[config.mk]
export PLATFORM = asap7
export DESIGN_NAME = p2s_rr_sched_flat
export DESIGN_NICKNAME = d
export VERILOG_FILES = /design/src/rtl/p2s_rr_sched_if.sv /design/src/rtl/p2s_rr_sched.sv /design/src/flat_wrapper.sv
export SDC_FILE = /design/constraint.sdc
export NUM_CORES = 1
export LEC_CHECK = 0
export ABC_AREA = 1
export BUFFER_PORTS_ARGS = -buffer_cell BUFx2_ASAP7_75t_R
export CAP_MARGIN = 20
export CORE_MARGIN = 3
export CORE_UTILIZATION = 60
export CORNER = BC
export CTS_CLUSTER_SIZE = 25
export DETAILED_ROUTE_END_ITERATION = 8
export GPL_TIMING_DRIVEN = 0
export PLACE_DENSITY = 0.95
export SYNTH_ARGS = -nofsm -noshare
export SYNTH_HDL_FRONTEND = slang
export SYNTH_SLANG_ARGS = --single-unit
export TNS_END_PERCENT = 1
[constraint.sdc]
# times in ps, capacitances in fF
create_clock -name clk -period 450 [get_ports clk]
set_clock_uncertainty 5 [all_clocks]
set_input_delay 22.5 -clock clk [delete_from_list [all_inputs] [get_ports clk]]
set_output_delay 22.5 -clock clk [all_outputs]
set_load 2 [all_outputs]
[src/rtl/p2s_rr_sched_if.sv]
// Bus bundle for p2s_rr_sched.
//   master : requester/link side (drives req_valid, req_data, ser_ready)
//   slave  : scheduler side (drives req_ready and the serial outputs)
// Channel i word occupies req_data[i*DWIDTH +: DWIDTH].
interface p2s_rr_sched_if #(
  parameter int unsigned NCH    = 4,
  parameter int unsigned DWIDTH = 8
);
  localparam int unsigned CW = $clog2(NCH);

  logic [NCH-1:0]        req_valid;
  logic [NCH*DWIDTH-1:0] req_data;
  logic [NCH-1:0]        req_ready;
  logic                  ser_ready;
  logic                  ser_dout;
  logic                  ser_valid;
  logic                  ser_sof;
  logic                  ser_eof;
  logic [CW-1:0]         ser_chan;
  logic                  busy;

  modport master (
    output req_valid, req_data, ser_ready,
    input  req_ready, ser_dout, ser_valid, ser_sof, ser_eof, ser_chan, busy
  );

  modport slave (
    input  req_valid, req_data, ser_ready,
    output req_ready, ser_dout, ser_valid, ser_sof, ser_eof, ser_chan, busy
  );
endinterface

[src/rtl/p2s_rr_sched.sv]
// Round-robin arbiter feeding an LSB-first parallel-to-serial shifter.
//   clk, rstn : clock, asynchronous active-low reset
//   bus       : slave side of p2s_rr_sched_if
//     req_valid/req_data in, req_ready out (one-hot accept, combinational)
//     ser_ready in; ser_dout/ser_valid/ser_sof/ser_eof/ser_chan/busy out
module p2s_rr_sched #(
  parameter int unsigned NCH    = 4,
  parameter int unsigned DWIDTH = 8
) (
  input  logic               clk,
  input  logic               rstn,
  p2s_rr_sched_if.slave      bus
);
  localparam int unsigned CW = $clog2(NCH);
  localparam int unsigned BW = $clog2(DWIDTH);
  localparam logic [BW-1:0] LAST_BIT = BW'(DWIDTH - 1);
  localparam logic [CW-1:0] LAST_CH  = CW'(NCH - 1);

  typedef enum logic {IDLE, SHIFT} state_e;

  state_e            state_q, state_d;
  logic [DWIDTH-1:0] shift_q, shift_d;
  logic [BW-1:0]     bitcnt_q, bitcnt_d;
  logic [CW-1:0]     chan_q, chan_d;
  logic [CW-1:0]     ptr_q, ptr_d;

  logic [CW-1:0]     grant_c;
  logic              any_c;
  logic              last_c;
  logic              win_c;
  logic              accept_c;
  int unsigned       idx;

  // Rotating priority search starting at the pointer; NCH need not be 2^n,
  // so the wrap is an explicit subtract rather than a bit truncation.
  always_comb begin
    grant_c = '0;
    any_c   = 1'b0;
    idx     = 0;
    for (int unsigned k = 0; k < NCH; k++) begin
      idx = 32'(ptr_q) + k;
      if (idx >= NCH) idx = idx - NCH;
      if (!any_c && bus.req_valid[idx]) begin
        any_c   = 1'b1;
        grant_c = CW'(idx);
      end
    end
  end

  // Accept while idle, or on the final bit of a word when it is consumed,
  // so back-to-back words leave no gap on the link.
  assign last_c   = (state_q == SHIFT) && (bitcnt_q == LAST_BIT);
  assign win_c    = (state_q == IDLE) || (last_c && bus.ser_ready);
  assign accept_c = win_c && any_c;

  assign bus.req_ready = accept_c ? (NCH'(1) << grant_c) : '0;

  // Next-state and datapath
  always_comb begin
    state_d  = state_q;
    shift_d  = shift_q;
    bitcnt_d = bitcnt_q;
    chan_d   = chan_q;
    ptr_d    = ptr_q;

    case (state_q)
      IDLE: ;
      SHIFT: begin
        if (bus.ser_ready) begin
          if (bitcnt_q != LAST_BIT) begin
            shift_d  = shift_q >> 1;
            bitcnt_d = bitcnt_q + BW'(1);
          end else begin
            state_d  = IDLE;
            shift_d  = '0;
            bitcnt_d = '0;
          end
        end
      end
      default: state_d = IDLE;
    endcase

    // A load overrides the return to IDLE on the last-bit edge.
    if (accept_c) begin
      state_d  = SHIFT;
      shift_d  = bus.req_data[32'(grant_c)*DWIDTH +: DWIDTH];
      bitcnt_d = '0;
      chan_d   = grant_c;
      ptr_d    = (grant_c == LAST_CH) ? '0 : grant_c + CW'(1);
    end
  end

  // State register
  always_ff @(posedge clk or negedge rstn) begin
    if (!rstn) begin
      state_q  <= IDLE;
      shift_q  <= '0;
      bitcnt_q <= '0;
      chan_q   <= '0;
      ptr_q    <= '0;
    end else begin
      state_q  <= state_d;
      shift_q  <= shift_d;
      bitcnt_q <= bitcnt_d;
      chan_q   <= chan_d;
      ptr_q    <= ptr_d;
    end
  end

  // Serial outputs are pure decodes of the registered state.
  assign bus.ser_valid = (state_q == SHIFT);
  assign bus.busy      = (state_q == SHIFT);
  assign bus.ser_dout  = (state_q == SHIFT) && shift_q[0];
  assign bus.ser_sof   = (state_q == SHIFT) && (bitcnt_q == '0);
  assign bus.ser_eof   = last_c;
  assign bus.ser_chan  = chan_q;

endmodule

[src/flat_wrapper.sv]
// flat-port wrapper written by rule: the top's interface ports become plain ports
module p2s_rr_sched_flat 
#(
  parameter int unsigned NCH    = 4,
  parameter int unsigned DWIDTH = 8
)
  (clk, rstn, bus_req_valid, bus_req_data, bus_ser_ready, bus_req_ready, bus_ser_dout, bus_ser_valid, bus_ser_sof, bus_ser_eof, bus_ser_chan, bus_busy);
  p2s_rr_sched_if #(.NCH(NCH), .DWIDTH(DWIDTH)) bus_i ();
  input  logic clk;
  input  logic rstn;
  input wire logic [$bits(bus_i.req_valid)-1:0] bus_req_valid;
  input wire logic [$bits(bus_i.req_data)-1:0] bus_req_data;
  input wire logic [$bits(bus_i.ser_ready)-1:0] bus_ser_ready;
  output wire logic [$bits(bus_i.req_ready)-1:0] bus_req_ready;
  output wire logic [$bits(bus_i.ser_dout)-1:0] bus_ser_dout;
  output wire logic [$bits(bus_i.ser_valid)-1:0] bus_ser_valid;
  output wire logic [$bits(bus_i.ser_sof)-1:0] bus_ser_sof;
  output wire logic [$bits(bus_i.ser_eof)-1:0] bus_ser_eof;
  output wire logic [$bits(bus_i.ser_chan)-1:0] bus_ser_chan;
  output wire logic [$bits(bus_i.busy)-1:0] bus_busy;
  assign bus_i.req_valid = bus_req_valid;
  assign bus_i.req_data = bus_req_data;
  assign bus_i.ser_ready = bus_ser_ready;
  assign bus_req_ready = bus_i.req_ready;
  assign bus_ser_dout = bus_i.ser_dout;
  assign bus_ser_valid = bus_i.ser_valid;
  assign bus_ser_sof = bus_i.ser_sof;
  assign bus_ser_eof = bus_i.ser_eof;
  assign bus_ser_chan = bus_i.ser_chan;
  assign bus_busy = bus_i.busy;
  p2s_rr_sched #(.NCH(NCH), .DWIDTH(DWIDTH)) u_core (.clk(clk), .rstn(rstn), .bus(bus_i));
endmodule
[asap7_excerpts/config.mk]
# From asap7/config.mk (excerpt)
# A value set with ?= is a default, which the design's own settings replace.
export DONT_USE_CELLS          = *x1p*_ASAP7* *xp*_ASAP7*
export DONT_USE_CELLS          += SDF* ICG*
export PLACE_DENSITY ?= 0.60
export MIN_ROUTING_LAYER       ?= M2
export MIN_CLK_ROUTING_LAYER   ?= M4
export MAX_ROUTING_LAYER       ?= M7
[asap7_excerpts/tech.lef]
# From asap7/lef/asap7_tech_1x_201209.lef (excerpt)
LAYER M2
  TYPE ROUTING ;
  DIRECTION HORIZONTAL ;
  WIDTH 0.018 ;
  PITCH 0.045 0.036 ;
END M2
LAYER M3
  TYPE ROUTING ;
  DIRECTION VERTICAL ;
  PITCH 0.036 ;
  WIDTH 0.018 ;
END M3
LAYER M4
  TYPE ROUTING ;
  DIRECTION HORIZONTAL ;
  PITCH 0.048 ;
  WIDTH 0.024 ;
END M4
LAYER M5
  TYPE ROUTING ;
  DIRECTION VERTICAL ;
  PITCH 0.048 ;
  WIDTH 0.024 ;
END M5
LAYER M6
  TYPE ROUTING ;
  DIRECTION HORIZONTAL ;
  PITCH 0.064 ;
  WIDTH 0.032 ;
END M6
LAYER M7
  TYPE ROUTING ;
  DIRECTION VERTICAL ;
  PITCH 0.064 ;
  WIDTH 0.032 ;
  TYPE ROUTING ;
  DIRECTION VERTICAL ;
END M7
# From asap7/lef/asap7sc7p5t_28_R_1x_220121a.lef (excerpt)
SITE asap7sc7p5t
  CLASS CORE ;
  SIZE 0.054 BY 0.270 ;
END asap7sc7p5t
[asap7_excerpts/setRC.tcl]
# From asap7/setRC.tcl (excerpt)
# kohm/um and fF/um, for estimates until the routed wires are extracted.
set_layer_rc -layer M2 -resistance 4.62311E-02 -capacitance 1.84542E-01
set_layer_rc -layer M3 -resistance 3.63251E-02 -capacitance 1.53955E-01
set_layer_rc -layer M4 -resistance 2.03083E-02 -capacitance 1.89434E-01
set_layer_rc -layer M5 -resistance 1.93005E-02 -capacitance 1.71593E-01
set_layer_rc -layer M6 -resistance 1.18619E-02 -capacitance 1.76146E-01
set_layer_rc -layer M7 -resistance 1.25311E-02 -capacitance 1.47030E-01
set_wire_rc -signal -resistance 3.23151E-02 -capacitance 1.73323E-01
set_wire_rc -clock -resistance 5.13971E-02 -capacitance 1.44549E-01
[asap7_excerpts/cells.lib]
/* Parts of the Liberty data used for synthesis and timing (excerpt, values as in the source).
   Cells: for some kinds of gate, the type with the most instances after synthesis of run 1. Some
   cells of the worst setup path after synthesis of run 1 are included. Some of that path's arcs
   have their delay table, with only the index points near the path's slews and loads. Further
   tables are examples, with their first few index points only. Units and nominal conditions, the
   same in each file, are given once. Everything else is left out. */
/* asap7/lib/NLDM/asap7sc7p5t_AO_RVT_FF_nldm_211120.lib.gz */
library (asap7sc7p5t_AO_RVT_FF_nldm_211120) {
  delay_model : table_lookup;
  capacitive_load_unit (1,ff);
  leakage_power_unit : "1pW";
  time_unit : "1ps";
  voltage_unit : "1V";
  nom_temperature : 0;
  nom_voltage : 0.77;
  operating_conditions (PVT_0P77V_0C) {
    process : 1;
    temperature : 0;
    voltage : 0.77;
  }
  cell (AOI21x1_ASAP7_75t_R) {
    area : 0.11664;
    leakage_power () {
      value : 80.7926;
    }
    pin (Y) {
      direction : output;
      function : "(!A1 * !B) + (!A2 * !B)";
    }
    pin (A1) {
      direction : input;
      capacitance : 1.23979;
      rise_capacitance : 1.22328;
      fall_capacitance : 1.23979;
    }
    pin (A2) {
      direction : input;
      capacitance : 1.08977;
      rise_capacitance : 1.08884;
      fall_capacitance : 1.08977;
    }
    pin (B) {
      direction : input;
      capacitance : 1.24162;
      rise_capacitance : 1.24162;
      fall_capacitance : 1.23913;
    }
  }
}
/* asap7/lib/NLDM/asap7sc7p5t_INVBUF_RVT_FF_nldm_220122.lib.gz */
library (asap7sc7p5t_INVBUF_RVT_FF_nldm_211120) {
  lu_table_template (delay_template_7x7_x1) {
    variable_1 : input_net_transition;
    variable_2 : total_output_net_capacitance;
  }
  cell (BUFx12f_ASAP7_75t_R) {
    area : 0.26244;
    pin (Y) {
      direction : output;
      function : "A";
      timing () {
        related_pin : "A";
        timing_sense : positive_unate;
        timing_type : combinational;
        cell_fall (delay_template_7x7_x1) {
          index_1 ("20, 40");
          index_2 ("11.52, 23.04, 46.08");
          values ( \
            "18.6264, 21.5805, 26.7748", \
            "23.0763, 26.1282, 31.413" \
          );
        }
      }
    }
    pin (A) {
      direction : input;
      capacitance : 2.60175;
      rise_capacitance : 2.60175;
      fall_capacitance : 2.59691;
    }
  }
  cell (INVx1_ASAP7_75t_R) {
    area : 0.04374;
    leakage_power () {
      value : 32.6162;
    }
    pin (Y) {
      direction : output;
      function : "!A";
    }
    pin (A) {
      direction : input;
      capacitance : 0.683716;
      rise_capacitance : 0.683678;
      fall_capacitance : 0.683716;
    }
  }
  cell (INVx2_ASAP7_75t_R) {
    area : 0.05832;
    pin (Y) {
      direction : output;
      function : "!A";
      timing () {
        related_pin : "A";
        timing_sense : negative_unate;
        timing_type : combinational;
        cell_fall (delay_template_7x7_x1) {
          index_1 ("20, 40, 80");
          index_2 ("5.76, 11.52");
          values ( \
            "14.151, 21.0103", \
            "18.3764, 26.9845", \
            "23.5895, 35.3561" \
          );
        }
      }
    }
    pin (A) {
      direction : input;
      capacitance : 1.32045;
      rise_capacitance : 1.31949;
      fall_capacitance : 1.32045;
    }
  }
}
/* asap7/lib/NLDM/asap7sc7p5t_OA_RVT_FF_nldm_211120.lib.gz */
library (asap7sc7p5t_OA_RVT_FF_nldm_211120) {
  lu_table_template (delay_template_7x7_x1) {
    variable_1 : input_net_transition;
    variable_2 : total_output_net_capacitance;
  }
  cell (OAI21x1_ASAP7_75t_R) {
    area : 0.11664;
    pin (Y) {
      direction : output;
      function : "(!A1 * !A2) + (!B)";
      timing () {
        related_pin : "A1";
        timing_sense : negative_unate;
        timing_type : combinational;
        cell_fall (delay_template_7x7_x1) {
          index_1 ("10, 20, 40");
          index_2 ("2.88, 5.76");
          values ( \
            "11.2231, 17.0461", \
            "12.9308, 18.9553", \
            "15.4485, 22.4005" \
          );
        }
      }
    }
    pin (A1) {
      direction : input;
      capacitance : 1.23921;
      rise_capacitance : 1.23921;
      fall_capacitance : 1.22492;
    }
    pin (A2) {
      direction : input;
      capacitance : 1.07892;
      rise_capacitance : 1.07761;
      fall_capacitance : 1.07892;
    }
    pin (B) {
      direction : input;
      capacitance : 1.37889;
      rise_capacitance : 1.37827;
      fall_capacitance : 1.37889;
    }
  }
}
/* asap7/lib/NLDM/asap7sc7p5t_SIMPLE_RVT_FF_nldm_211120.lib.gz */
library (asap7sc7p5t_SIMPLE_RVT_FF_nldm_250407) {
  lu_table_template (delay_template_7x7) {
    variable_1 : input_net_transition;
    variable_2 : total_output_net_capacitance;
  }
  cell (NAND2x1_ASAP7_75t_R) {
    area : 0.08748;
    cell_leakage_power : 73.0228;
    leakage_power () {
      value : 73.0228;
    }
    pin (Y) {
      direction : output;
      function : "(!A) + (!B)";
    }
    pin (A) {
      direction : input;
      capacitance : 1.07898;
      rise_capacitance : 1.07898;
      fall_capacitance : 1.04531;
    }
    pin (B) {
      direction : input;
      capacitance : 1.08055;
      rise_capacitance : 1.07894;
      fall_capacitance : 1.08055;
    }
  }
  cell (NAND2x2_ASAP7_75t_R) {
    area : 0.1458;
    pin (Y) {
      direction : output;
      function : "(!A) + (!B)";
      timing () {
        related_pin : "B";
        timing_sense : negative_unate;
        timing_type : combinational;
        cell_rise (delay_template_7x7) {
          index_1 ("10, 20, 40, 80");
          index_2 ("2.88, 5.76, 11.52");
          values ( \
            "10.0419, 14.0515, 21.8378", \
            "12.9648, 17.418, 25.23", \
            "17.103, 22.9483, 32.1045", \
            "23.1983, 30.8732, 42.9056" \
          );
        }
      }
    }
    pin (A) {
      direction : input;
      capacitance : 2.09909;
      rise_capacitance : 2.09909;
      fall_capacitance : 2.03619;
    }
    pin (B) {
      direction : input;
      capacitance : 2.22176;
      rise_capacitance : 2.21795;
      fall_capacitance : 2.22176;
    }
  }
  cell (NOR2x1_ASAP7_75t_R) {
    area : 0.08748;
    cell_leakage_power : 45.8729;
    leakage_power () {
      value : 45.8729;
    }
    pin (Y) {
      direction : output;
      function : "(!A * !B)";
      timing () {
        related_pin : "A";
        timing_sense : negative_unate;
        timing_type : combinational;
        cell_rise (delay_template_7x7) {
          index_1 ("10, 20");
          index_2 ("1.44, 2.88");
          values ( \
            "10.0696, 13.8263", \
            "12.0373, 16.2116" \
          );
        }
      }
    }
    pin (A) {
      direction : input;
      capacitance : 1.08944;
      rise_capacitance : 1.05275;
      fall_capacitance : 1.08944;
    }
    pin (B) {
      direction : input;
      capacitance : 1.10419;
      rise_capacitance : 1.10419;
      fall_capacitance : 1.10223;
    }
  }
  cell (NOR2x2_ASAP7_75t_R) {
    area : 0.1458;
    pin (Y) {
      direction : output;
      function : "(!A * !B)";
      timing () {
        related_pin : "B";
        timing_sense : negative_unate;
        timing_type : combinational;
        cell_fall (delay_template_7x7) {
          index_1 ("10, 20, 40, 80");
          index_2 ("1.44, 2.88, 5.76");
          values ( \
            "7.20706, 9.18673, 12.7118", \
            "8.93499, 11.553, 15.7468", \
            "11.2469, 14.6501, 20.1329", \
            "14.3224, 18.793, 26.023" \
          );
        }
      }
    }
    pin (A) {
      direction : input;
      capacitance : 2.10831;
      rise_capacitance : 2.03878;
      fall_capacitance : 2.10831;
    }
    pin (B) {
      direction : input;
      capacitance : 2.22658;
      rise_capacitance : 2.22658;
      fall_capacitance : 2.22236;
    }
  }
}
/* asap7/lib/NLDM/asap7sc7p5t_SEQ_RVT_FF_nldm_220123.lib */
library (asap7sc7p5t_SEQ_RVT_FF_nldm_220123) {
  lu_table_template (delay_template_7x7) {
    variable_1 : input_net_transition;
    variable_2 : total_output_net_capacitance;
  }
  power_lut_template (passive_power_template_7x1) {
    variable_1 : input_transition_time;
  }
  cell (DFFASRHQNx1_ASAP7_75t_R) {
    area : 0.37908;
    leakage_power () {
      value : 190.671;
    }
    pin (QN) {
      direction : output;
      function : "IQN";
      timing () {
        related_pin : "CLK";
        timing_sense : non_unate;
        timing_type : rising_edge;
        cell_rise (delay_template_7x7) {
          index_1 ("5, 10");
          index_2 ("2.88, 5.76");
          values ( \
            "46.3054, 55.9834", \
            "47.8334, 57.5094" \
          );
        }
      }
    }
    pin (CLK) {
      direction : input;
      capacitance : 0.503152;
      rise_capacitance : 0.503152;
      fall_capacitance : 0.502958;
      internal_power () {
        when : "(!D * !RESETN * !SETN * !QN)";
        rise_power (passive_power_template_7x1) {
          index_1 ("5, 10");
          values ( \
            "0.3345, 0.32966" \
          );
        }
      }
    }
    pin (D) {
      direction : input;
      capacitance : 0.623429;
      rise_capacitance : 0.623429;
      fall_capacitance : 0.620511;
    }
    pin (RESETN) {
      direction : input;
      capacitance : 0.802909;
      rise_capacitance : 0.802909;
      fall_capacitance : 0.800303;
    }
    pin (SETN) {
      direction : input;
      capacitance : 1.16446;
      rise_capacitance : 1.16211;
      fall_capacitance : 1.16446;
    }
    ff (IQN,IQNN) {
      clear : "!SETN";
      clocked_on : "CLK";
      next_state : "!D";
      preset : "!RESETN";
    }
  }
}
# Yosys cells after proc, flatten, opt, wreduce, memory -nomap -nowiden

Index checks and enable logic that the tools add are counted.

$lt $le $gt $ge: 8
Bitwise logic cells: 1
Reduce and logical (&&, ||, !) cells: 16
Add/sub/neg operators: 9
Equality and inequality tests: 3
Shift-type cells: 2
Multiplexer cells: 34

Operator list:

| kind                  | number |
|---|---|
| $lt 32x3->1 const B   | 4 |
| $mux 32               | 4 |
| $ge 32x3->1 const B   | 3 |
| $sub 32x3->32 const B | 3 |
| $shiftx 32x6->8       | 1 |
| $mux 8                | 3 |
| $mux 1                | 12 |
| $mux 3                | 4 |
| $mux 2                | 5 |
| $bmux 1 s2            | 4 |
| $logic_and 1x1->1     | 8 |
| $mux 7                | 1 |
| $add 2x2->3 const B   | 2 |
| $mux 4                | 1 |
| $reduce_bool 2->1     | 2 |
| $shl 1x2->4 const A   | 1 |
| $sub 2x3->4 const B   | 1 |
| $add 2x1->3 const B   | 1 |
| $add 3x1->3 const B   | 1 |
| $eq 3x3->1 const B    | 1 |
| $ge 2x3->1 const B    | 1 |
| $logic_not 1->1       | 3 |
| $logic_not 3->1       | 1 |
| $ne 3x3->1 const B    | 1 |
| other kinds (5)       | 5 |

Output and inout port bits: 11
Input bits: 39
Register bits after elaboration: 16
Word-level logic and storage cells: 78

# Depth between registers and ports, before layout

Gate-level depths: netlist of run 1.

Depth after elaboration: 17
Mapped depth: 14
Depth with buffers taken out: 12

# Least setup slack after synthesis of run 1

OpenSTA, ideal clock, no wires.

Path kind: register to output
Start: register u_core.ptr_q[0]
End: output port bus_req_ready[1]
Setup slack: 183.6 ps
Buffers on the path: 1
Arrival time: 238.9 ps
Required time: 422.5 ps
Cell stages (with the launch flop): 12
Path through: DFFASRHQNx1 INVx2 NOR2x1 NOR2x2 NOR2x2 OAI21x1 NAND2x2 OAI21x1 BUFx12f NOR2x1 INVx1 NOR2x1

Cells in the longest elaborated chain, start to end: 16
Elaborated cells on any way between the ends: 40
Classes of those cells: add/sub (7); order compare (4); shift (1); mux (21); reduce/logical (7)

Ends and longest elaborated chain:

| what                                                                   | RTL line            | RTL |
|---|---|---|
| start: declaration                                                     | p2s_rr_sched.sv:25  | `logic [CW-1:0] ptr_q, ptr_d;` |
| start signal: assignment                                               | p2s_rr_sched.sv:106 | `ptr_q <= ptr_d;` |
| parallel branches: the longest is 15 deep, another holds $sub 32x3->32 | --                  |  |
| $mux 4 (*)                                                             | p2s_rr_sched.sv:56  | `assign bus.req_ready = accept_c ? (NCH'(1) << grant_c) : '0;` |
| end: declaration                                                       | flat_wrapper.sv:14  | `output wire logic [$bits(bus_i.req_ready)-1:0] bus_req_ready;` |

Every way passes the cells marked *. The select of a mux whose other input is x is not followed.

# Final worst setup path of run 1

Start: register u_core.ptr_q[0]
End: output port bus_req_ready[3]

The elaborated chain is that of the path after synthesis.

# The excerpt's cells in the synthesized netlist of run 1

Cells by type:

| cell type                     | number | area (um^2) |
|---|---|---|
| NAND2x1                       | 35     | 3.062 |
| INVx1                         | 32     | 1.400 |
| NOR2x1                        | 29     | 2.537 |
| AOI21x1                       | 27     | 3.149 |
| DFFASRHQNx1                   | 16     | 6.065 |
| NOR2x2                        | 13     | 1.895 |
| OAI21x1                       | 12     | 1.400 |
| NAND2x2                       | 4      | 0.583 |
| INVx2                         | 3      | 0.175 |
| BUFx12f                       | 2      | 0.525 |
| types not in the excerpt (18) | 61     | 6.371 |
| total                         | 234    | 27.163 |

# Slew, load and delay along the worst setup path after synthesis of run 1

OpenSTA, ideal clock, no wires.

Path kind: register to output
Launch clock arrival: 0.0 ps

Arc by arc:

| cell type   | arc       | transitions  | slew at the input (ps) | load capacitance (fF) | arc delay (ps) |
|---|---|---|---|---|---|
| DFFASRHQNx1 | CLK to QN | rise to rise | 0.0                    | 5.00                  | 51.9 |
| INVx2       | A to Y    | rise to fall | 39.5                   | 7.90                  | 21.5 |
| NOR2x1      | B to Y    | fall to rise | 27.4                   | 4.49                  | 22.6 |
| NOR2x2      | B to Y    | rise to fall | 32.6                   | 3.31                  | 14.3 |
| NOR2x2      | B to Y    | fall to rise | 16.3                   | 1.24                  | 8.2 |
| OAI21x1     | A1 to Y   | rise to fall | 10.4                   | 3.32                  | 12.2 |
| NAND2x2     | B to Y    | fall to rise | 20.3                   | 9.94                  | 23.2 |
| OAI21x1     | B to Y    | rise to fall | 36.1                   | 5.01                  | 23.9 |
| BUFx12f     | A to Y    | fall to fall | 31.9                   | 19.48                 | 23.4 |
| NOR2x1      | B to Y    | fall to rise | 14.0                   | 1.94                  | 11.9 |
| INVx1       | A to Y    | rise to fall | 16.3                   | 2.81                  | 13.0 |
| NOR2x1      | A to Y    | fall to rise | 17.1                   | 2.00                  | 13.0 |

Arrival time: 238.9 ps
Required time: 422.5 ps
Setup slack: 183.6 ps

==> metrics.txt, run 1 <==
unrepaired setup endpoints after global routing no; non-filler cells, final 353; total grt overflow 0; share of cells above drive strength 1 0.374; crit path kind reg -> out; worst skew pair latency 32 ps; Buffers on Ports 49; setup_tns 0 ps; status finished, final reports clean; DRC viols 0; fin crit period 335 ps; TritonCTS clock tree done; largest family of logic cells by synthesized area simple AND/OR/NAND/NOR gates; post-route ant nets 0; Pwr Total 734 uW; Synth async-reset ratio 1.00; power per standard cell area 22000 mW/mm^2; post-synthesis adder-cell area fraction 0; Hold Worst Slack 1.19 ps; GRT Total Usage 0.0450; routed vias 2073; Ys Warns 1; largest net degree at the start of global routing 13; die height 12.7 um; synthesized area per cell 0.116 um^2; Simple-Gate Fraction of Synth Area 0.420; Synth Register Bits 16; Main synth FF type DFFASRHQNx1; Initial Utilization 0.626; Die ar. 162 um^2; Startpoint Class flop; vias in the first global route 2035; CP Capture Type primary output; DR WL/cell 1.67 um; Worst slew margin 0.814; Unique masters post-synth 28; initial drt markers 34; CTS H-tree lvls 1; Num CTS Buffers 3; Peak supply drop 6.47 mV; sequential-to-total area share from yosys stat 0.223; vias per cell 5.87; M3 Wirelength 264 um; Worst EP arrival 308 ps; die width 12.7 um; First-pass DRT Iterations 3; synthesized area 27.2 um^2; first-pass GRT wire length 946 um; Clock Pin Slew Worst Setup and Hold Paths 20 ps; WL M2 174 um; std cell rows 24; critical path data required time 423 ps; fin. max-slew vios 0; final-report setup violation count 0; final wirelength 590 um; Max Cap Viol 0; Root Buffer BUFx2; fillcell total 243; crit path max fanout 10; fmax 2.98 GHz; final instance area 33.4 um^2; Post-Syn Instances 234; RD Place Congestion 0.534; xor/xnor share of the synthesized area 0.0118; CTS sink cnt 16; Hold WC Path Type in -> reg; clk buf depth 2; final period utilization 0.745; # IOs 50; placed cell count 346; core area 43.4 um^2; NumNets Final 345; compound-gate portion of the synthesized area 0.242; Slew @ Worst Pin 59.4 ps; post-DP HPWL 527 um; Placement Cell Area 32.8 um^2; P&R area growth vs syn 23.0%; antenna cells 0; M4 routed WL 108 um; Final Hold Fails 0; Leak 19.0 nW
critical path: stages, from the launching register on:
cell and delay, ps:
DFFASRHQNx1 58, INVx2 23, NOR2x1 25, NOR2x2 15, NOR2x2 9, OAI21x1 13
NAND2x2 25, OAI21x1 26, BUFx12f 24, NOR2x1 13, INVx1 14, NOR2x1 10
BUFx2 16
flip-flops by register name, indices dropped and copies added (netlist names):
register             flops
u_core.shift_q           8
u_core.bus.ser_chan      2
u_core.ptr_q             2
u_core.bitcnt_q          3
u_core.bus.busy          1
what timing repair did:
| action | in CTS | in global routing |
|---|---|---|
| endpoints found under the hold margin | 16 | 0 |
| endpoints found under the setup margin | 0 | 0 |
| setup buffers | 0 | 0 |
| hold buffers | 3 | 0 |
| resized for setup | 0 | 0 |
metal layers:
layer  global-route usage  up-vias  share of wire
M1                      -      858              -
M2                 0.0796     1082           0.29
M3                 0.0808      110           0.45
M4                 0.0444       23           0.18
M5                 0.0183        0          0.071
M6                      0        0              0
M7                      0        -              0
stage by stage:
stage,util,setup slack (ps)
4_1_cts,0.770,114
5_1_grt,0.770,102
2_1_floorplan,-,184
3_3_place_gp,0.756,155
6_report,0.770,115
3_5_place_dp,0.756,153
synthesized netlist by cell type, drive strengths merged (3+ instances only):
cell / n / area share
BUF: 9 / 0.043
INV: 35 / 0.058
NAND2: 39 / 0.13
DFFASRHQN: 16 / 0.22
AOI21: 27 / 0.12
AND2: 14 / 0.045
AO21: 9 / 0.029
OAI21: 12 / 0.052
NAND3: 7 / 0.041
NOR2: 42 / 0.16
AND3: 5 / 0.017
OA21: 9 / 0.034
OR2: 3 / 0.0097
power breakdown:
group / internal (mW) / switching [mW] / total (mW)
logic: 0.220 / 0.376 / 0.595
clock network: 0.0190 / 0.0167 / 0.0357
registers: 0.0861 / 0.0170 / 0.103
total: 0.325 / 0.409 / 0.734
final cells by class:
| cell class | instances | area [um^2] | area share |
|---|---|---|---|
| Buffer | 9 | 1.18 | 0.0354 |
| Inverter | 35 | 1.57 | 0.0471 |
| Clock buffer | 4 | 0.394 | 0.0118 |
| Tie cell | 16 | 0.700 | 0.0210 |
| Sequential cell | 16 | 6.07 | 0.182 |
| Timing Repair Buffer | 52 | 3.79 | 0.113 |
| Multi-Input combinational cell | 173 | 18.3 | 0.548 |
| Tap cell | 48 | 1.40 | 0.0419 |
layout by cell type, fill, tap and decap left out, drive strengths merged, types with 12 or more instances in the layout:
cell type and instances:
INV 35, AND2 14, BUF 65, DFFASRHQN 16, OAI21 12, NAND2 39, AOI21 27, NOR2 42
TIEHI 16
final timing paths:
path | start | to | slack (ps) | cells past startpoint
max | u_core.ptr_q[0] | bus_req_ready[3] | 115 | 12
min | bus_req_data[31] | u_core.shift_q[7] | 1 | 3
max reg2reg | u_core.ptr_q[0] | u_core.shift_q[3] | 162 | 12
min reg2reg | u_core.bitcnt_q[1] | u_core.bitcnt_q[1] | 35 | 1
max in group asynchronous | rstn | u_core.shift_q[0] | 395 | 4
min in group asynchronous | rstn | u_core.shift_q[1] | 8 | 3
kinds of logic (layout without fill, tap and decap cells):
family / count (synthesis) / in the layout
simple gates: 112 / 112
compound gates: 59 / 59
buf+inv: 44 / 100
flops: 16 / 16
xor+xnor: 2 / 2
other cells: 1 / 16
No activity file was read; power rests on OpenSTA's default activity.
==> inputs of run 2 (changes only) <==
--- a/config.mk
+++ b/config.mk
@@ -9,12 +9,12 @@
 export BUFFER_PORTS_ARGS = -buffer_cell BUFx2_ASAP7_75t_R
 export CAP_MARGIN = 20
 export CORE_MARGIN = 3
-export CORE_UTILIZATION = 60
+export CORE_UTILIZATION = 50
 export CORNER = BC
 export CTS_CLUSTER_SIZE = 25
 export DETAILED_ROUTE_END_ITERATION = 8
 export GPL_TIMING_DRIVEN = 0
-export PLACE_DENSITY = 0.95
+export PLACE_DENSITY = 0.88
 export SYNTH_ARGS = -nofsm -noshare
 export SYNTH_HDL_FRONTEND = slang
 export SYNTH_SLANG_ARGS = --single-unit
==> constraint.sdc (replaced) <==
# times in ps, capacitances in fF
create_clock -name clk -period 276 [get_ports clk]
set_clock_uncertainty 5 [all_clocks]
set_input_delay 13.8 -clock clk [delete_from_list [all_inputs] [get_ports clk]]
set_output_delay 13.8 -clock clk [all_outputs]
set_load 2 [all_outputs]
==> run 2 against run 1 <==
  * The run now ends with negative setup slack unresolved
  * Cell count is 5.9% higher
  * Sequential power is 59% higher
  * Clock power is 66% higher
  * Critical path depth is 1 higher
  * Design area is 8.1% higher
  * Wire length is 8.3% higher
  * Flip-flop and latch count stayed put
  * Register-to-register slack worse by 160 ps
  * Combinational power is 100% higher
==> metrics.txt, run 2 (synthesis gave the netlist of run 1 again) <==
status finished, violations left; failing checks negative setup slack; vias per cell 5.70; final wirelength 639 um; post-route ant nets 0; Num CTS Buffers 3; commonest non-fill, non-tap cell in the layout BUFx2; vias in the first global route 2102; die height 13.4 um; Buffers on Ports 49; fmax 3.51 GHz; # IOs 50; initial drt markers 25; Placement Cell Area 32.9 um^2; std cell rows 26; Leak 21.5 nW; placed cell count 350; TritonCTS clock tree done; final setup margin -8.89 ps; routed vias 2133; P&R area growth vs syn 33.0%; setup_tns -28.5 ps; DRC viols 0; fin crit period 285 ps; Final Hold Fails 0; Hold WC Path Type in -> async; Slew @ Worst Pin 59.0 ps; share of cells above drive strength 1 0.432; largest net degree at the start of global routing 17; Largest regs u_core.shift_q (8), u_core.bitcnt_q (3); worst skew pair latency 32 ps; critical path data required time 257 ps; CTS sink cnt 16; core area 51.6 um^2; RD Place Congestion 0.540; crit path kind reg -> out; Root Buffer BUFx2; clk buf depth 2; Reg with most FFs u_core.shift_q; antenna cells 0; fin. max-slew vios 0; unrepaired setup endpoints after global routing yes; die width 13.4 um; GRT Total Usage 0.0428; final period utilization 1.03; final core utilization 0.701; Worst EP arrival 266 ps; Worst slew margin 0.816; final instance area 36.1 um^2; Die ar. 179 um^2; non-filler cells, final 374; most frequent cells in the layout BUFx2, NAND2x1, INVx1, AOI21x1, NOR2x1; post-DP HPWL 524 um; Peak supply drop 10.8 mV; NumNets Final 362; Initial Utilization 0.527; CTS H-tree lvls 1; CP Capture Type primary output; total grt overflow 0; first-pass GRT wire length 996 um; Startpoint Class flop; final-report setup violation count 6; First-pass DRT Iterations 3; Max Cap Viol 0; crit path max fanout 7; max reg flops 8; Clock Pin Slew Worst Setup and Hold Paths 22 ps; DR WL/cell 1.71 um; power per standard cell area 39500 mW/mm^2
==> run 2: cell types whose count changed in the layout (fill, tap and decap cells not counted), sizes merged <==
cell / delta
BUF: +17
==> run 2: routing by layer <==
| metal | global-route usage | vias up | routed length, um |
|---|---|---|---|
| M1 | - | 892 | - |
| M2 | 0.0703 | 1093 | 181 |
| M3 | 0.0819 | 119 | 287 |
| M4 | 0.0424 | 27 | 127 |
| M5 | 0.0170 | 2 | 42 |
| M6 | 0 | 0 | 0 |
| M7 | 0 | - | 0 |
==> run 2: through the flow <==
step | hold WS [ps] | setup WS (ps) | power, mW
6_report | 0.999 | -8.89 | 1.43
5_1_grt | 1.17 | -17.6 | 1.48
4_1_cts | 0.969 | -3.66 | 1.38
3_5_place_dp | 14.9 | -15.2 | 1.14
3_3_place_gp | 15.4 | -11.0 | 1.13
2_1_floorplan | -8.10 | 13.0 | 1.04
==> run 2: area by class of cell <==
cell class                      count  area [um^2]
Buffer                              9         1.24
Clock buffer                        4        0.394
Sequential cell                    16         6.07
Tap cell                           52         1.52
Multi-Input combinational cell    173         18.7
Tie cell                           16        0.700
Fill cell                         284         15.4
Timing Repair Buffer               69         5.85
Inverter                           35         1.65
==> run 2: repair_timing <==
action,CTS,global route
resized for setup,25,3
setup buffers,16,1
endpoints found under the hold margin,17,0
hold buffers,3,0
pin swaps,13,4
endpoints found under the setup margin,14,12
==> run 2: worst paths after layout <==
path | startpoint | slack [ps] | end | cells after the start
worst max-delay path | u_core.ptr_q[0] | -9 | bus_req_ready[0] | 13
worst min-delay path | rstn | 1 | u_core.bitcnt_q[2] | 3
worst max register to register | u_core.ptr_q[0] | -1 | u_core.shift_q[5] | 13
worst min register to register | u_core.bitcnt_q[1] | 35 | u_core.bitcnt_q[1] | 1
max in group asynchronous | rstn | 250 | u_core.shift_q[5] | 3
min in group clk | bus_req_data[23] | 1 | u_core.shift_q[7] | 4
==> run 2: power by group <==
group / switching [mW] / total [mW] / internal (mW) / leakage (nW)
clock: 0.0283 / 0.0592 / 0.0310 / 0.283
sequential: 0.0238 / 0.164 / 0.140 / 1.90
combinational: 0.672 / 1.20 / 0.530 / 19.3
==> run 2: worst max-delay path: stages, from the launching register on <==
cell         delay, ps
DFFASRHQNx1         48
BUFx3               21
INVx5               11
NOR2x2              14
NOR2x2              13
NAND2x1              9
NAND2x1             14
NOR2x1              14
NOR2x1              13
INVx1                9
OAI21x1             14
BUFx6f              16
AND3x1              18
BUFx3               15
==> inputs of run 3 (changes only) <==
--- a/config.mk
+++ b/config.mk
@@ -14,7 +14,7 @@
 export CTS_CLUSTER_SIZE = 25
 export DETAILED_ROUTE_END_ITERATION = 8
 export GPL_TIMING_DRIVEN = 0
-export PLACE_DENSITY = 0.88
+export PLACE_DENSITY = 0.79
 export SYNTH_ARGS = -nofsm -noshare
 export SYNTH_HDL_FRONTEND = slang
 export SYNTH_SLANG_ARGS = --single-unit
==> run 3 against run 2 <==
  * The flow still finishes with violations (negative setup slack)
  * Maximum frequency down 0.45%
  * Die area unchanged
  * Design area up 0.28%
  * Critical path depth down 1
  * Largest power group unchanged
  * Wire length down 1.3%
  * Core utilization up 0.20 points
  * Clock power down 32%
  * Flip-flop and latch count unchanged
  * Sequential share of layout area about the same
==> metrics.txt, run 3 (synthesis gave the netlist of run 1 again) <==
Worst path top cell family by delay simple AND/OR/NAND/NOR gates; M2 Resource Use GR 0.0745; Buf/Inv on CP 4; Multi-input gate area 18.7 um^2; M4 Use GR 0.0377; largest net degree at the start of global routing 17; Buffers on Ports 49; Peak supply drop 11.5 mV; post-route ant nets 0; power per standard cell area 39100 mW/mm^2; Max Cap Viol 0; M3 Usage GRT 0.0846; worst skew pair latency 31 ps; number of stages on the worst setup path 12; Leak 21.6 nW; TritonCTS clock tree done; vias per cell 5.65; die width 13.4 um; CTS sink cnt 16; grt peak-use layer M3; total grt overflow 0; Reg with most FFs u_core.shift_q; commonest non-fill, non-tap cell in the layout BUFx2; P&R area growth vs syn 33.3%; Clock Pin Slew Worst Setup and Hold Paths 19 ps; Worst EP arrival 267 ps; # IOs 50; final period utilization 1.04; std cell rows 26; fmax 3.49 GHz; share of cells above drive strength 1 0.434; initial drt markers 21; Num CTS Buffers 3; DR WL/cell 1.67 um; final-report setup violation count 11; final wirelength 631 um; worst r2r path cells 15; First-pass DRT Iterations 4; CP Capture Type primary output; Worst slew margin 0.818; hold path depth 4; RD Place Congestion 0.558; crit path kind reg -> out; die height 13.4 um; Hold WC Path Type in -> reg; final setup margin -10.2 ps; Startpoint Class flop; routed vias 2129; DRC viols 0; core area 51.6 um^2; Hold Startpoint bus_req_data[23]; GRT Total Usage 0.0427; CTS H-tree lvls 1; Final Hold Fails 0; max reg flops 8; failing checks negative setup slack; fin. max-slew vios 0; Die ar. 179 um^2; CP max stage delay 52 ps; crit path max fanout 8; first-pass GRT wire length 996 um; fillcell total 320; Pwr Total 1.42 mW; vias in the first global route 2166; antenna cells 0; post-DP HPWL 522 um; status finished, violations left; most used cell, CP NOR2x1; crit path launch u_core.ptr_q[0]; Root Buffer BUFx2; reg2reg start u_core.ptr_q[0]; Largest regs u_core.shift_q (8), u_core.bitcnt_q (3); fin crit period 286 ps; most frequent cells in the layout BUFx2, NAND2x1, INVx1, AOI21x1, NOR2x1; Initial Utilization 0.527; final core utilization 0.702; worst-path cell chain BUFx12 > NOR2x2 > NOR2x1 > NAND2x1 > NAND2x1 > NOR2x1 > NOR2x1 > INVx1 > OAI21x1 > BUFx6f > AND3x1 > BUFx3; Slew @ Worst Pin 58.1 ps; clk buf depth 2; critical path data required time 257 ps; Critical-path top delay cell DFFASRHQNx1; unrepaired setup endpoints after global routing yes; NumNets Final 366; sequential standard cell area 6.07 um^2
[run 3: cell count changes in the layout (fill, tap and decap cells not counted), sizes merged]
cell | before | now
BUF | 82 | 85
[run 3: layout make-up]
class	count	share of cell area
inverter	35	0.0447
timing repair buffer	73	0.170
clock buffer	3	0.00604
tie	16	0.0193
tap	52	0.0419
multi-input combinational	173	0.517
buffer	9	0.0342
sequential	16	0.167
[run 3: power breakdown]
| group | total (mW) | internal [mW] | switching (mW) | leakage [nW] |
|---|---|---|---|---|
| clock | 0.0401 | 0.0148 | 0.0253 | 0.130 |
| combinational | 1.21 | 0.541 | 0.670 | 19.5 |
| sequential | 0.166 | 0.140 | 0.0252 | 1.90 |
[run 3: repair_timing]
action,4_1_cts,5_1_grt
endpoints found under the hold margin,17,0
gates cloned,0,0
hold buffers,3,0
setup buffers,20,1
pin swaps,9,2
endpoints found under the setup margin,14,12
gates resized for setup,26,2
[run 3: worst register-to-register path, stage by stage (launching register included)]
cell and delay [ps]:
DFFASRHQNx1 53, BUFx12 27, BUFx6f 14, NOR2x2 12, NOR2x2 14, NOR2x2 13
NOR2x1 11, NAND2x1 13, NOR2x1 13, INVx1 12, OAI21x1 12, BUFx6f 15
BUFx3 20, NAND3x1 15, NAND2x1 10, AOI21x1 10
[run 3: final timing paths]
path	end	slack, ps
min in group asynchronous	u_core.bitcnt_q[2]	2
worst min register to register	u_core.bitcnt_q[1]	35
worst min-delay path	u_core.shift_q[7]	2
worst max register to register	u_core.shift_q[5]	-8
worst max-delay path	bus_req_ready[0]	-10
max in group asynchronous	u_core.shift_q[7]	249
[run 3: routing by layer]
layer,part of all wire,vias up,wire (um)
M3,0.47,107,299
M2,0.30,1099,190
M7,0,-,0
M4,0.17,24,105
M6,0,0,0
M5,0.054,0,34
M1,-,899,-
[run 3: metrics by stage]
step                hold WS, ps  cell area [um^2]  std cells  setup WS, ps  TNS, ps
floorplan                 -8.10              27.8        249          13.0        0
global route               2.56              36.2        377         -22.1     -203
detailed placement         14.9              32.9        350         -11.9    -76.5
CTS                        1.83              36.0        376         -8.88    -56.1
global placement           14.5              32.9        350         -11.2    -54.6
finish                     2.07              36.2        377         -10.2    -69.7
